## config.mk

```make
export PLATFORM = asap7
export DESIGN_NAME = acc_16b
export DESIGN_NICKNAME = d
export VERILOG_FILES = /design/src/rtl/acc_16b.sv
export SDC_FILE = /design/constraint.sdc
export NUM_CORES = 1
export LEC_CHECK = 0
export ABC_AREA = 1
export BUFFER_PORTS_ARGS = -buffer_cell BUFx2_ASAP7_75t_R
export CORE_ASPECT_RATIO = 1.25
export CORE_UTILIZATION = 60
export CORNER = WC
export CTS_CLUSTER_DIAMETER = 5
export DETAILED_ROUTE_END_ITERATION = 6
export GPL_TIMING_DRIVEN = 0
export PLACE_DENSITY = 0.86
export SLEW_MARGIN = 20
export SYNTH_ARGS = -nofsm -noshare
export SYNTH_HDL_FRONTEND = slang
export SYNTH_SLANG_ARGS = --single-unit
```

## constraint.sdc

```tcl
# times in ps, capacitances in fF
create_clock -name clk -period 1015 [get_ports clk]
set_input_delay 101.5 -clock clk [delete_from_list [all_inputs] [get_ports clk]]
set_output_delay 101.5 -clock clk [all_outputs]
set_load 5 [all_outputs]
```

## src/rtl/acc_16b.sv

```systemverilog
// Packet accumulator: sums 16-bit operands through a carry-lookahead adder.
// Tracks a sticky carry-out and a saturating operand count per packet.
module sum_16b (
    input  logic [15:0] a,
    input  logic [15:0] b,
    input  logic        c_in,
    output logic [15:0] sum,
    output logic        Cout
);
    logic [15:0] w_p;
    logic [15:0] w_g;
    logic [3:0]  w_gp;
    logic [3:0]  w_gg;
    logic [4:0]  w_gc;

    assign w_p = a ^ b;
    assign w_g = a & b;

    genvar j;
    generate
        for (j = 0; j < 4; j++) begin : g_grp
            assign w_gp[j] = &w_p[4*j +: 4];
            assign w_gg[j] = w_g[4*j+3]
                           | (w_p[4*j+3] & w_g[4*j+2])
                           | (w_p[4*j+3] & w_p[4*j+2] & w_g[4*j+1])
                           | (w_p[4*j+3] & w_p[4*j+2] & w_p[4*j+1]
                              & w_g[4*j]);
        end
    endgenerate

    // Second-level lookahead across the four groups
    assign w_gc[0] = c_in;
    assign w_gc[1] = w_gg[0] | (w_gp[0] & c_in);
    assign w_gc[2] = w_gg[1] | (w_gp[1] & w_gg[0])
                   | (w_gp[1] & w_gp[0] & c_in);
    assign w_gc[3] = w_gg[2] | (w_gp[2] & w_gg[1])
                   | (w_gp[2] & w_gp[1] & w_gg[0])
                   | (w_gp[2] & w_gp[1] & w_gp[0] & c_in);
    assign w_gc[4] = w_gg[3] | (w_gp[3] & w_gg[2])
                   | (w_gp[3] & w_gp[2] & w_gg[1])
                   | (w_gp[3] & w_gp[2] & w_gp[1] & w_gg[0])
                   | (w_gp[3] & w_gp[2] & w_gp[1] & w_gp[0] & c_in);

    always_comb begin
        logic w_c;
        sum = '0;
        for (int k = 0; k < 4; k++) begin
            w_c = w_gc[k];
            for (int i = 0; i < 4; i++) begin
                sum[4*k+i] = w_p[4*k+i] ^ w_c;
                w_c = w_g[4*k+i] | (w_p[4*k+i] & w_c);
            end
        end
    end

    assign Cout = w_gc[4];
endmodule

module acc_16b (
    input  logic        clk,
    input  logic        rst,
    input  logic        clear,
    input  logic        in_valid,
    input  logic [15:0] in_data,
    input  logic        in_last,
    output logic        in_ready,
    output logic        out_valid,
    input  logic        out_ready,
    output logic [15:0] out_sum,
    output logic        out_ovf,
    output logic [7:0]  out_count
);
    typedef enum logic [1:0] {
        IDLE = 2'd0,
        ACC  = 2'd1,
        DONE = 2'd2
    } state_t;

    state_t      r_state;
    state_t      w_state_n;
    logic [15:0] r_acc;
    logic [15:0] w_acc_n;
    logic        r_ovf;
    logic        w_ovf_n;
    logic [7:0]  r_count;
    logic [7:0]  w_count_n;
    logic [15:0] w_sum;
    logic        w_cout;
    logic        w_xfer;

    sum_16b u_add (
        .a    (r_acc),
        .b    (in_data),
        .c_in (1'b0),
        .sum  (w_sum),
        .Cout (w_cout)
    );

    assign in_ready  = (r_state != DONE);
    assign out_valid = (r_state == DONE);
    assign w_xfer    = in_valid & in_ready;

    always_comb begin
        w_state_n = r_state;
        w_acc_n   = r_acc;
        w_ovf_n   = r_ovf;
        w_count_n = r_count;
        unique case (r_state)
            IDLE: begin
                if (w_xfer) begin
                    w_acc_n   = w_sum;
                    w_ovf_n   = 1'b0;
                    w_count_n = 8'd1;
                    w_state_n = in_last ? DONE : ACC;
                end
            end
            ACC: begin
                if (w_xfer) begin
                    w_acc_n   = w_sum;
                    w_ovf_n   = r_ovf | w_cout;
                    if (r_count != 8'hFF)
                        w_count_n = r_count + 8'd1;
                    w_state_n = in_last ? DONE : ACC;
                end
            end
            DONE: begin
                if (out_ready) begin
                    w_acc_n   = '0;
                    w_ovf_n   = 1'b0;
                    w_count_n = '0;
                    w_state_n = IDLE;
                end
            end
            default: begin
                w_acc_n   = '0;
                w_ovf_n   = 1'b0;
                w_count_n = '0;
                w_state_n = IDLE;
            end
        endcase
        // Abort wins over any transfer or result hand-off
        if (clear) begin
            w_acc_n   = '0;
            w_ovf_n   = 1'b0;
            w_count_n = '0;
            w_state_n = IDLE;
        end
    end

    always_ff @(posedge clk) begin
        if (rst) begin
            r_state <= IDLE;
            r_acc   <= '0;
            r_ovf   <= 1'b0;
            r_count <= '0;
        end else begin
            r_state <= w_state_n;
            r_acc   <= w_acc_n;
            r_ovf   <= w_ovf_n;
            r_count <= w_count_n;
        end
    end

    assign out_sum   = r_acc;
    assign out_ovf   = r_ovf;
    assign out_count = r_count;
endmodule
```

---- After elaboration in Yosys (flattened, before gate mapping) ----
Cells that the tools add are included.
operators by class
  equality and inequality tests ........... 9
  reductions and logical operators ........ 9
  bitwise operators ....................... 88
  multiplexer cells ....................... 16
  add/subtract/negate cells ............... 1
operator list
  kind                                                   count
  bitwise AND 1 bit                                      41
  two-way mux 16 bit                                     2
  two-way mux 8 bit                                      4
  one-hot mux 16 bit (2 select lines)                    1
  bitwise OR 1 bit                                       30
  one-hot mux 8 bit (3 select lines)                     1
  bitwise AND 16 bit                                     1
  AND reduction 4 bit                                    4
  bitwise XOR 16 bit                                     1
  bitwise XOR 1 bit                                      15
  adder 8 x 1 -> 8 bit, second input constant            1
  inequality test 2 bit, second input constant           4
  inequality test 8 bit, second input constant           1
  two-way mux 2 bit                                      3
  inequality test 2 x 1 -> 1 bit, second input constant  2
  one-hot mux 2 bit (2 select lines)                     1
  OR reduction 2 bit                                     2
  two-way mux 1 bit                                      3
  one-hot mux 1 bit (3 select lines)                     1
  AND reduction 3 bit                                    1
  == test 2 x 1 -> 1 bit, second input constant          1
  == test 2 bit, second input constant                   1
  zero test 2 bit                                        1
  AND reduction 2 bit                                    1
word-level totals
  bits of input ports ..................... 22
  register bits after elaboration ......... 27

---- Longest topological paths before layout ----
Gate-level depths: netlist of the first run.
  depth after elaboration ................. 17
  gate-level depth with buffers ........... 17

---- Hierarchy ----
From an unflattened synthesis of the first run, not the netlist that was laid out.
second synthesis, totals
  cell total of the unflattened synthesis .. 248
  area total of the unflattened synthesis .. 29.933 um2
by module, submodules not included
  module   instances  area each (um2)  seq. area each (um2)  cells an instance
  acc_16b  1          20.004           7.873                 161
  sum_16b  1          9.929            0.000                 87

---- Worst setup path after synthesis of the first run ----
No wires, ideal clock.
  path type ............................... flip-flop to flip-flop
  start ................................... reg r_acc[0] (netlist: out_sum[0])
  end ..................................... reg r_acc[15] (netlist: out_sum[15])
  stages on the path, launching flop included .. 18
  setup slack ............................. 322.0 ps
  setup time .............................. 28.3 ps
  arrival ................................. 664.8 ps
  clock period less this slack ............ 693.0 ps
  cells stage by stage .................... DFFHQNx1 INVx1 NAND2x1 FAx1 INVx1 OA21x2 OAI21x1 NAND3x1 AND2x2 OA21x2 FAx1 INVx1 FAx1 INVx1 FAx1 XOR2x2 AO21x1 AND2x2
on the way
  longest elaborated chain between the ends .. 14
ends and longest elaborated chain
  element                              RTL line  RTL
  start, declared                      81        logic [15:0] r_acc;
  start signal, assigned               158       r_acc <= w_acc_n;
  bitwise AND 16 bit                   17        assign w_g = a & b;
  bitwise AND 1 bit                    27        & w_g[4*j]);
  bitwise OR 1 bit                     26        | (w_p[4*j+3] & w_p[4*j+2] & w_p[4*j+1]
  bitwise AND 1 bit                    37        | (w_gp[2] & w_gp[1] & w_gg[0])
  bitwise OR 1 bit                     37
  bitwise AND 1 bit                    51        w_c = w_g[4*k+i] | (w_p[4*k+i] & w_c);
  bitwise OR 1 bit                     51
  bitwise AND 1 bit                    51
  bitwise OR 1 bit                     51
  bitwise AND 1 bit                    51
  bitwise OR 1 bit                     51
  bitwise XOR 1 bit                    50        sum[4*k+i] = w_p[4*k+i] ^ w_c;
  two-way mux 16 bit                   110, 118
  one-hot mux 16 bit (2 select lines)  108       unique case (r_state)
Every way passes these cells. The select of a mux whose other input is x is not followed.
A chain may end at the register's enable or synchronous reset.

---- Worst setup path after layout of the first run ----
Same ends and word-level chain as after synthesis.

==> results.py, run 1 <==
metrics = {
    "run_status": {
        "run_status": "complete, no violations",
    },
    "grt": {
        "grt_max_degree": 17,
        "grt_pass1_wl_um": 949,
        "track_usage": 0.0795,
        "grt_pass1_vias": 2336,
        "grt-ovfl-total": 0,
    },
    "placed_design": {
        "io_buffers": 48,
        "dp_hpwl_um": 458,
        "place_congestion": 0.527,
        "dpl-instance-area_um2": 38.4,
    },
    "timing": {
        "finalSetupTns_ps": 0,
        "slew_violations": 0,
        "hold_viol": 0,
        "fmax_ghz": 1.43,
        "min_period_ps": 698,
        "setup_violations": 0,
        "slew_headroom": 0.520,
        "worst_pin_slew_ps": 154,
        "min_period_over_period": 0.688,
        "skew_ps": 10.8,
        "rsz0062_at_grt": "no",
    },
    "worst_setup_path": {
        "critical_path_class": "register to register",
        "crit_slowest_cell": "DFFHQNx1",
        "start_kind": "register",
        "cp.buffers_inverters": 4,
        "cp_data_required_time_ps": 1073,
        "slowest_delay_ps": 91,
        "cpLargestDelayFamily": "adder cells",
        "crit_chain": "INVx1, NAND2x1, FAx1, INVx1, OA21x2, OAI21x1, NAND3x1, AND2x2, OA21x2, FAx1, INVx1, FAx1, INVx1, FAx1, XOR2x2, AO21x1, AND2x2",
        "arrival_ps": 756,
        "critPathCaptureType": "register",
        "critical_path_peak_fanout": 3,
    },
    "routing": {
        "wire_per_inst_um": 1.42,
        "drt-total-wl_um": 540,
        "detail-route-antenna-nets": 0,
        "drt_iter0_markers": 34,
        "m2_length_um": 186,
        "drt-vias-per-instance": 5.79,
        "dr_wl_m3_um": 296,
        "vias": 2196,
        "dr_wl_m4_um": 30,
        "drc": 0,
        "first_pass_iters": 3,
    },
    "synthesis": {
        "ys_ff_latch": 27,
        "yosysTopAreaCellShare": 0.237,
        "ys.flop_type": "DFFHQNx1",
        "synthCells": 267,
        "yosys-top-cells-count": "INVx1 (53), DFFHQNx1 (27), NAND2x1 (18), NOR2x1 (18), AND2x2 (16)",
        "async_flop_share": 0,
        "synth.distinct_cells": 31,
        "synth_top_cell_by_area": "DFFHQNx1",
        "ys_top_cells_by_area": "DFFHQNx1 (24%), INVx1 (7.0%), FAx1 (6.8%)",
        "synth_fp_nets": 300,
        "yosysWarningCount": 1,
        "avgSynthCellArea_um2": 0.124,
        "synth.yosys.seq_area_share": 0.237,
        "syn-cell-area_um2": 33.2,
        "synth_most_common_cell": "INVx1",
    },
    "power_and_ir_drop": {
        "ir_drop_mv": 0.648,
        "power.density_mw_per_mm2": 1710,
        "p_leak_nw": 457,
    },
    "cts": {
        "root_buffer": "BUFx2",
        "htree_levels": 1,
        "clkTransAtPathRegs_ps": 80,
        "cts_setup_buffers": 0,
        "cts_buffer_depth": 2,
        "clkLatencyLatePin_ps": 80,
        "cts_num_sinks": 27,
        "cts_tree": "built",
        "cts_buffers": 3,
        "holdBufCountCts": 0,
        "post_cts_resized": 0,
    },
    "die": {
        "die-area_um2": 89.2,
        "placeableCoreArea_um2": 53.4,
        "ioPinCount": 49,
        "start_util": 0.621,
        "die_w_um": 8.65,
        "rows": 30,
        "die_y_um": 10.3,
    },
    "worst_hold_path": {
        "hold_class": "primary input to register",
    },
    "cells_and_area": {
        "nets": 353,
        "drive_gt1_frac": 0.389,
        "final_area_um2": 39.1,
        "insertedDiodeCount": 0,
        "areaGrowthSynthToFinish_pct": 17.8,
    },
    "flow_run": {
        "cap_violations": 0,
    },
}
final cells by class:
cell class              count  area (um2)
fillers                   299        14.3
repair buffers             48        3.50
inverters                  59        2.73
multi-input cells         173        21.7
clock buffers               4       0.656
plain buffers               8       0.875
well taps                  60        1.75
flip-flops and latches     27        7.87
registers in the layout, indices dropped and copies added, names as in the netlist:
name,flops
out_sum,16
r_state,2
out_count,8
out_ovf,1
metal layers:
| metal | vias up | global-route usage | part of all wire |
|---|---|---|---|
| M1 | 909 | - | - |
| M2 | 1179 | 0.152 | 0.34 |
| M3 | 78 | 0.181 | 0.55 |
| M4 | 30 | 0.0210 | 0.056 |
| M5 | 0 | 0.0287 | 0.048 |
| M6 | 0 | 0 | 0 |
| M7 | - | 0 | 0 |
final timing paths:
kind	from	slack, ps	endpoint	cells past startpoint
worst max-delay path	out_sum[0]	317	out_sum[15]	17
worst min-delay path	in_data[0]	60	out_sum[0]	3
worst max register to register	out_sum[0]	317	out_sum[15]	17
worst min register to register	out_count[7]	88	out_count[7]	1
cell families (layout without fill, tap and decap cells):
group | count (synthesis) | in the layout | share of synthesized area
buffers and inverters | 67 | 119 | 0.109
adder cells (fa/ha/maj) | 12 | 12 | 0.0717
XOR/XNOR | 22 | 22 | 0.106
AO/OA/AOI/OAI | 56 | 56 | 0.196
AND/OR/NAND/NOR | 83 | 83 | 0.280
flip-flops | 27 | 27 | 0.237
worst reg2reg max path, stage delays in order, from the launching register on:
cell and delay, ps:
DFFHQNx1 91, INVx1 31, NAND2x1 28, FAx1 51
INVx1 39, OA21x2 44, OAI21x1 26, NAND3x1 26
AND2x2 42, OA21x2 40, FAx1 30, INVx1 29
FAx1 34, INVx1 29, FAx1 38, XOR2x2 45
AO21x1 28, AND2x2 28
placed cells by master, fill, tap and decap left out, drive strengths merged, types with 11 or more instances in the layout:
cell	instances
BUF	60
INV	59
DFFHQN	27
AND2	21
NOR2	19
NAND2	18
AOI21	15
OAI21	14
NAND3	13
XOR2	12
FA	11
AO22	11
stage by stage:
step | worst slack, ps | hold WS (ps) | std cells | power [mW] | util
after floorplan | 322 | 85.3 | 267 | 0.0456 | -
after global placement | 313 | 87.1 | 375 | 0.0493 | 0.720
after detailed placement | 310 | 90.8 | 375 | 0.0495 | 0.720
after CTS | 313 | 60.9 | 379 | 0.0669 | 0.732
after global routing | 286 | 60.9 | 379 | 0.0682 | 0.732
final | 317 | 60.1 | 379 | 0.0666 | 0.732
where the power goes:
group,switching [mW],total (mW),internal [mW],leakage [nW]
clock,0.00801,0.0182,0.0102,12.7
combinational,0.0111,0.0212,0.00975,374
sequential,0.00123,0.0272,0.0259,69.9
total,0.0203,0.0666,0.0458,457
No activity file was read; power rests on OpenSTA's default activity.
==> inputs of run 2 (changes only) <==
- CORE_UTILIZATION: 60 -> 57
- PLACE_DENSITY: 0.86 -> 0.83
- clock period: 1015 -> 720 ps (I/O delays scaled with it)
==> run 2 against run 1 <==
Compared with the run above: routed wire length fell by 2.8%; register-to-register slack got worse by 280 ps; final cell count rose by 0.53%; critical path type unchanged; combinational power rose by 40%; sequential power rose by 41%; worst setup slack got worse by 280 ps; highest routed layer unchanged; hold slack got worse by 21 ps; critical path depth did not move; total power rose by 24%; clock skew fell by 3.8 ps; die area rose by 4.1%.
==> results.py, run 2 (synthesis results as in run 1) <==
metrics = {
    "run_status": {
        "run_status": "complete, no violations",
    },
    "worst_setup_path": {
        "critPathCaptureType": "register",
        "arrival_ps": 742,
        "start_kind": "register",
        "cp_data_required_time_ps": 780,
        "slowest_delay_ps": 88,
        "critical_path_class": "register to register",
        "crit_slowest_cell": "DFFHQNx1",
        "critical_path_peak_fanout": 3,
        "crit_chain": "INVx1, NAND2x1, FAx1, INVx1, OA21x2, OAI21x1, NAND3x1, AND2x2, OA21x2, FAx1, INVx1, FAx1, INVx1, FAx1, XOR2x2, AO21x1, AND2x2",
    },
    "grt": {
        "use_m3": 0.169,
        "grt-ovfl-total": 0,
        "top_usage_layer": "M3",
        "grt_util_m4": 0.0228,
        "track_usage": 0.0749,
        "grt_pass1_wl_um": 927,
        "grt_pass1_vias": 2342,
        "use_m2": 0.147,
        "grt_max_degree": 15,
    },
    "cells_and_area": {
        "areaGrowthSynthToFinish_pct": 16.9,
        "insertedDiodeCount": 0,
        "nets": 353,
        "final_area_um2": 38.8,
        "finish.utilization": 0.686,
        "drive_gt1_frac": 0.389,
        "largest_reg_flops": 16,
        "layout_commonest_cell": "BUFx2",
        "fill_cells": 307,
        "final_cell_mix": "BUFx2 (56), INVx1 (53), DFFHQNx1 (27)",
    },
    "die": {
        "placeableCoreArea_um2": 56.5,
        "die-area_um2": 92.8,
        "die_w_um": 8.82,
        "ioPinCount": 49,
        "die_y_um": 10.5,
        "start_util": 0.587,
        "rows": 31,
    },
    "cts": {
        "root_buffer": "BUFx2",
        "cts_setup_buffers": 0,
        "cts_tree": "built",
        "holdBufCountCts": 0,
        "cts_buffer_depth": 2,
        "clkTransAtPathRegs_ps": 71,
        "clkLatencyLatePin_ps": 77,
        "post_cts_resized": 0,
        "cts_num_sinks": 27,
        "htree_levels": 1,
        "cts_buffers": 3,
    },
    "timing": {
        "slew_headroom": 0.531,
        "whs_ps": 39.0,
        "hold_viol": 0,
        "fin_ws_ps": 37.9,
        "min_period_ps": 682,
        "finalSetupTns_ps": 0,
        "rsz0062_at_grt": "no",
        "slew_violations": 0,
        "skew_ps": 7.08,
        "setup_violations": 0,
        "worst_pin_slew_ps": 150,
        "fmax_ghz": 1.47,
        "min_period_over_period": 0.947,
    },
    "routing": {
        "vias": 2259,
        "drt-vias-per-instance": 5.93,
        "drt-total-wl_um": 525,
        "drc": 0,
        "wire_per_inst_um": 1.38,
        "drt_iter0_markers": 25,
        "first_pass_iters": 2,
        "detail-route-antenna-nets": 0,
    },
    "placed_design": {
        "place_congestion": 0.567,
        "place_ws_ps": 40.7,
        "io_buffers": 48,
        "dpl-instance-area_um2": 38.5,
        "dp_hpwl_um": 446,
    },
    "power_and_ir_drop": {
        "power.density_mw_per_mm2": 2140,
        "ir_drop_mv": 0.765,
        "p_leak_nw": 448,
    },
    "flow_run": {
        "cap_violations": 0,
    },
    "worst_hold_path": {
        "hold_class": "primary input to register",
    },
}
run 2: changes by cell type in the layout (fill, tap and decap cells not counted):
cell | previous run | this run
BUFx2 | 55 | 56
BUFx24 | 1 | 0
run 2: per-layer routing:
metal | vias to the layer above | routed length [um]
M1 | 909 | -
M4 | 32 | 50
M5 | 0 | 23
M7 | - | 0
M3 | 113 | 275
M6 | 0 | 0
M2 | 1205 | 176
run 2: layout make-up:
type	count	area [um2]	share of cell area
plain buffers	8	0.875	0.0226
clock buffers	4	0.292	0.00752
inverters	59	2.73	0.0704
multi-input cells	173	21.7	0.559
repair buffers	48	3.50	0.0903
well taps	62	1.81	0.0467
flip-flops and latches	27	7.87	0.203
run 2: worst max-delay path, delay by kind of cell (launching register included):
kind	cells	cell delay, ps
simple gates	4	121
flops	1	88
fa+ha+maj	4	151
buf+inv	4	123
xor+xnor	1	45
compound gates	4	136
run 2: worst paths after layout:
path / from / endpoint / slack [ps] / cells after the start
setup / recovery: out_sum[0] / out_sum[15] / 38 / 17
hold / removal: in_data[0] / out_sum[0] / 39 / 3
setup reg to reg: out_sum[0] / out_sum[15] / 38 / 17
hold reg to reg: out_count[7] / out_count[7] / 87 / 1
run 2: power by group:
| part | switching, mW | internal, mW | leakage (nW) | total (mW) |
|---|---|---|---|---|
| clock network | 0.0105 | 0.00443 | 3.77 | 0.0150 |
| registers | 0.00173 | 0.0365 | 69.9 | 0.0383 |
| logic | 0.0155 | 0.0137 | 374 | 0.0296 |
run 2: stage by stage:
| step | total power, mW | cells |
|---|---|---|
| 2_1_floorplan | 0.0641 | 267 |
| 3_3_place_gp | 0.0693 | 377 |
| 3_5_place_dp | 0.0695 | 377 |
| 4_1_cts | 0.0833 | 381 |
| 5_1_grt | 0.0857 | 381 |
| 6_report | 0.0829 | 381 |
==> inputs of run 3 (changes only) <==
- ABC_AREA: 1 -> not set
- CORE_UTILIZATION: 57 -> 56
- PLACE_DENSITY: 0.83 -> 0.82
- clock period: 720 -> 780 ps (I/O delays scaled with it)
==> run 3 against run 2 <==
Compared with the run above: die area down 7.3%; register-to-register slack worse by 31 ps; routed wire length increased by 1.1%; non-clock buffer count is 9 higher; total power fell by 2.9%; synthesized cell count shrank 3.4%; clock-buffer cell count unchanged; sequential power down 8.4%; design area is 8.4% lower; via count up 1.9%; final cell count shrank 2.9%; critical endpoint unchanged.
==> results.py, run 3 <==
metrics = {
    "grt": {
        "grt-ovfl-total": 0,
        "grt_max_degree": 17,
        "grt_pass1_vias": 2211,
        "track_usage": 0.0804,
        "grt_pass1_wl_um": 886,
    },
    "synthesis": {
        "synthCells": 258,
        "synth.yosys.seq_area_share": 0.266,
        "syn-cell-area_um2": 29.6,
        "synth.distinct_cells": 32,
        "synth_top_cell_by_area": "DFFHQNx1",
        "yosysWarningCount": 1,
        "yosys-top-cells-count": "INVx1 (53), DFFHQNx1 (27), OA21x2 (26)",
        "synth_fp_nets": 291,
        "ys_ff_latch": 27,
        "avgSynthCellArea_um2": 0.115,
        "ys_top_cells_by_area": "DFFHQNx1 (27%), OA21x2 (9.0%), INVx1 (7.8%)",
        "async_flop_share": 0,
        "synth_most_common_cell": "INVx1",
        "ys.flop_type": "DFFHQNx1",
        "yosysTopAreaCellShare": 0.266,
    },
    "worst_hold_path": {
        "worstHoldPathCells": 3,
        "hold_class": "primary input to register",
        "hold_end": "r_state[1]",
        "hold_start": "in_last",
    },
    "power_and_ir_drop": {
        "p_leak_nw": 450,
        "p_comb_frac": 0.270,
        "ir_drop_mv": 0.877,
        "swShare": 0.279,
        "power.density_mw_per_mm2": 2270,
        "intPower_uw": 57.6,
        "power_switching_uw": 22.5,
        "p_seq_frac": 0.436,
        "clkPwrFrac": 0.294,
    },
    "die": {
        "die-area_um2": 86.1,
        "rows": 29,
        "placeableCoreArea_um2": 50.3,
        "start_util": 0.588,
        "ioPinCount": 49,
        "die_w_um": 8.50,
        "die_y_um": 10.1,
    },
    "routing": {
        "m2_length_um": 190,
        "drt_iter0_markers": 40,
        "dr_wl_m4_um": 45,
        "drt-vias-per-instance": 6.22,
        "drc": 0,
        "vias": 2302,
        "first_pass_iters": 4,
        "detail-route-antenna-nets": 0,
        "drt-total-wl_um": 531,
        "wire_per_inst_um": 1.44,
        "dr_wl_m3_um": 266,
    },
    "worst_setup_path": {
        "cp_data_required_time_ps": 859,
        "slowest_delay_ps": 99,
        "cpLargestDelayFamily": "adder cells",
        "r2r_cells": 18,
        "rrSetupSlack_ps": 7,
        "cp.buffers_inverters": 3,
        "start_kind": "register",
        "arrival_ps": 852,
        "r2r_start": "out_sum[0]",
        "critical_path_class": "register to register",
        "critical_path_peak_fanout": 3,
        "crit_top_cell": "FAx1",
        "crit_slowest_cell": "DFFHQNx1",
        "critPathCaptureType": "register",
        "crit_chain": "INVx1, NAND2x1, FAx1, NOR2x1, AO21x1, MAJx2, OA31x2, AO22x2, FAx1, INVx1, FAx1, INVx1, FAx1, XNOR2x2, NAND2x1, AO21x1, OA21x2, NOR2x1",
        "reg2reg_to": "out_sum[15]",
    },
    "flow_run": {
        "cap_violations": 0,
    },
    "run_status": {
        "run_status": "complete, no violations",
    },
    "placed_design": {
        "place_congestion": 0.515,
        "dp_hpwl_um": 425,
        "io_buffers": 48,
        "place_ws_ps": 5.47,
    },
    "cts": {
        "cts_buffers": 3,
        "cts_tree": "built",
        "clkLatencyLatePin_ps": 81,
        "holdBufCountCts": 0,
        "root_buffer": "BUFx2",
        "htree_levels": 1,
        "cts_num_sinks": 27,
        "cts_buffer_depth": 2,
        "clkTransAtPathRegs_ps": 81,
    },
    "timing": {
        "min_period_ps": 773,
        "skew_ps": 11.2,
        "hold_viol": 0,
        "slew_headroom": 0.653,
        "min_period_over_period": 0.991,
        "fmax_ghz": 1.29,
        "fin_ws_ps": 7.34,
        "slew_violations": 0,
        "whs_ps": 44.4,
        "rsz0062_at_grt": "yes",
        "worst_pin_slew_ps": 111,
        "setup_violations": 0,
    },
    "cells_and_area": {
        "finish.utilization": 0.706,
        "nets": 346,
        "largest_reg_flops": 16,
        "insertedDiodeCount": 0,
        "layout_commonest_cell": "BUFx2",
        "drive_gt1_frac": 0.429,
        "areaGrowthSynthToFinish_pct": 20.0,
        "final_cell_mix": "BUFx2 (61), INVx1 (53), DFFHQNx1 (27)",
    },
}
## run 3: routing by layer
metal	vias to the layer above	track usage	part of all wire
M6	0	0	0
M4	28	0.0251	0.085
M3	117	0.173	0.50
M1	925	-	-
M7	-	0	0
M2	1232	0.158	0.36
M5	0	0.0331	0.055
## run 3: power groups by stage
stage	Clock, mW	Sequential (mW)	Combinational [mW]
floorplan	0	0.0362	0.0174
global route	0.0247	0.0352	0.0227
global placement	0	0.0364	0.0215
detailed placement	0	0.0364	0.0216
CTS	0.0238	0.0351	0.0218
finish	0.0237	0.0351	0.0217
## run 3: how the worst max path moves through the flow
stage               startpoint     endpoint  slack (ps)  cells past startpoint
floorplan           out_sum[0]  out_sum[15]           3                     19
global placement    out_sum[0]  out_sum[15]          14                     19
detailed placement  out_sum[0]  out_sum[15]           5                     19
CTS                 out_sum[0]  out_sum[15]           4                     19
global route        out_sum[0]  out_sum[15]         -22                     18
finish              out_sum[0]  out_sum[15]           7                     18
## run 3: logic make-up (layout without fill, tap and decap cells)
logic type,after synthesis,in the layout,synth area share
compound gates,56,56,0.210
xor+xnor,11,11,0.0596
fa+ha+maj,15,15,0.0936
buf+inv,70,124,0.131
flops,27,27,0.266
simple gates,79,79,0.240
## run 3: worst register-to-register path, stage delays in order (launching register included)
cell,delay (ps)
DFFHQNx1,99
INVx1,28
NAND2x1,23
FAx1,61
NOR2x1,42
AO21x1,43
MAJx2,49
OA31x2,41
AO22x2,47
FAx1,33
INVx1,31
FAx1,37
INVx1,32
FAx1,41
XNOR2x2,70
NAND2x1,17
AO21x1,31
OA21x2,33
NOR2x1,13
## run 3: layout make-up
| type | count | area, um2 |
|---|---|---|
| multi-input combinational | 161 | 17.8 |
| fill | 290 | 14.8 |
| sequential | 27 | 7.87 |
| timing repair buffer | 51 | 3.72 |
| inverter | 55 | 2.43 |
| tap | 58 | 1.69 |
| buffer | 14 | 1.30 |
| clock buffer | 4 | 0.656 |
## run 3: through the flow
stage / instances / area [um2] / TNS, ps / power, mW
2_1_floorplan: 258 / 29.6 / 0 / 0.0536
3_3_place_gp: 364 / 34.8 / 0 / 0.0579
3_5_place_dp: 364 / 34.8 / 0 / 0.0581
4_1_cts: 369 / 35.5 / 0 / 0.0806
5_1_grt: 370 / 35.5 / -22.0 / 0.0826
6_report: 370 / 35.5 / 0 / 0.0805
## run 3: what timing repair did
item,in CTS,in global routing
pin swaps,0,8
setup buffers,1,2
gates resized for setup,0,0
endpoints found under the setup margin,1,1
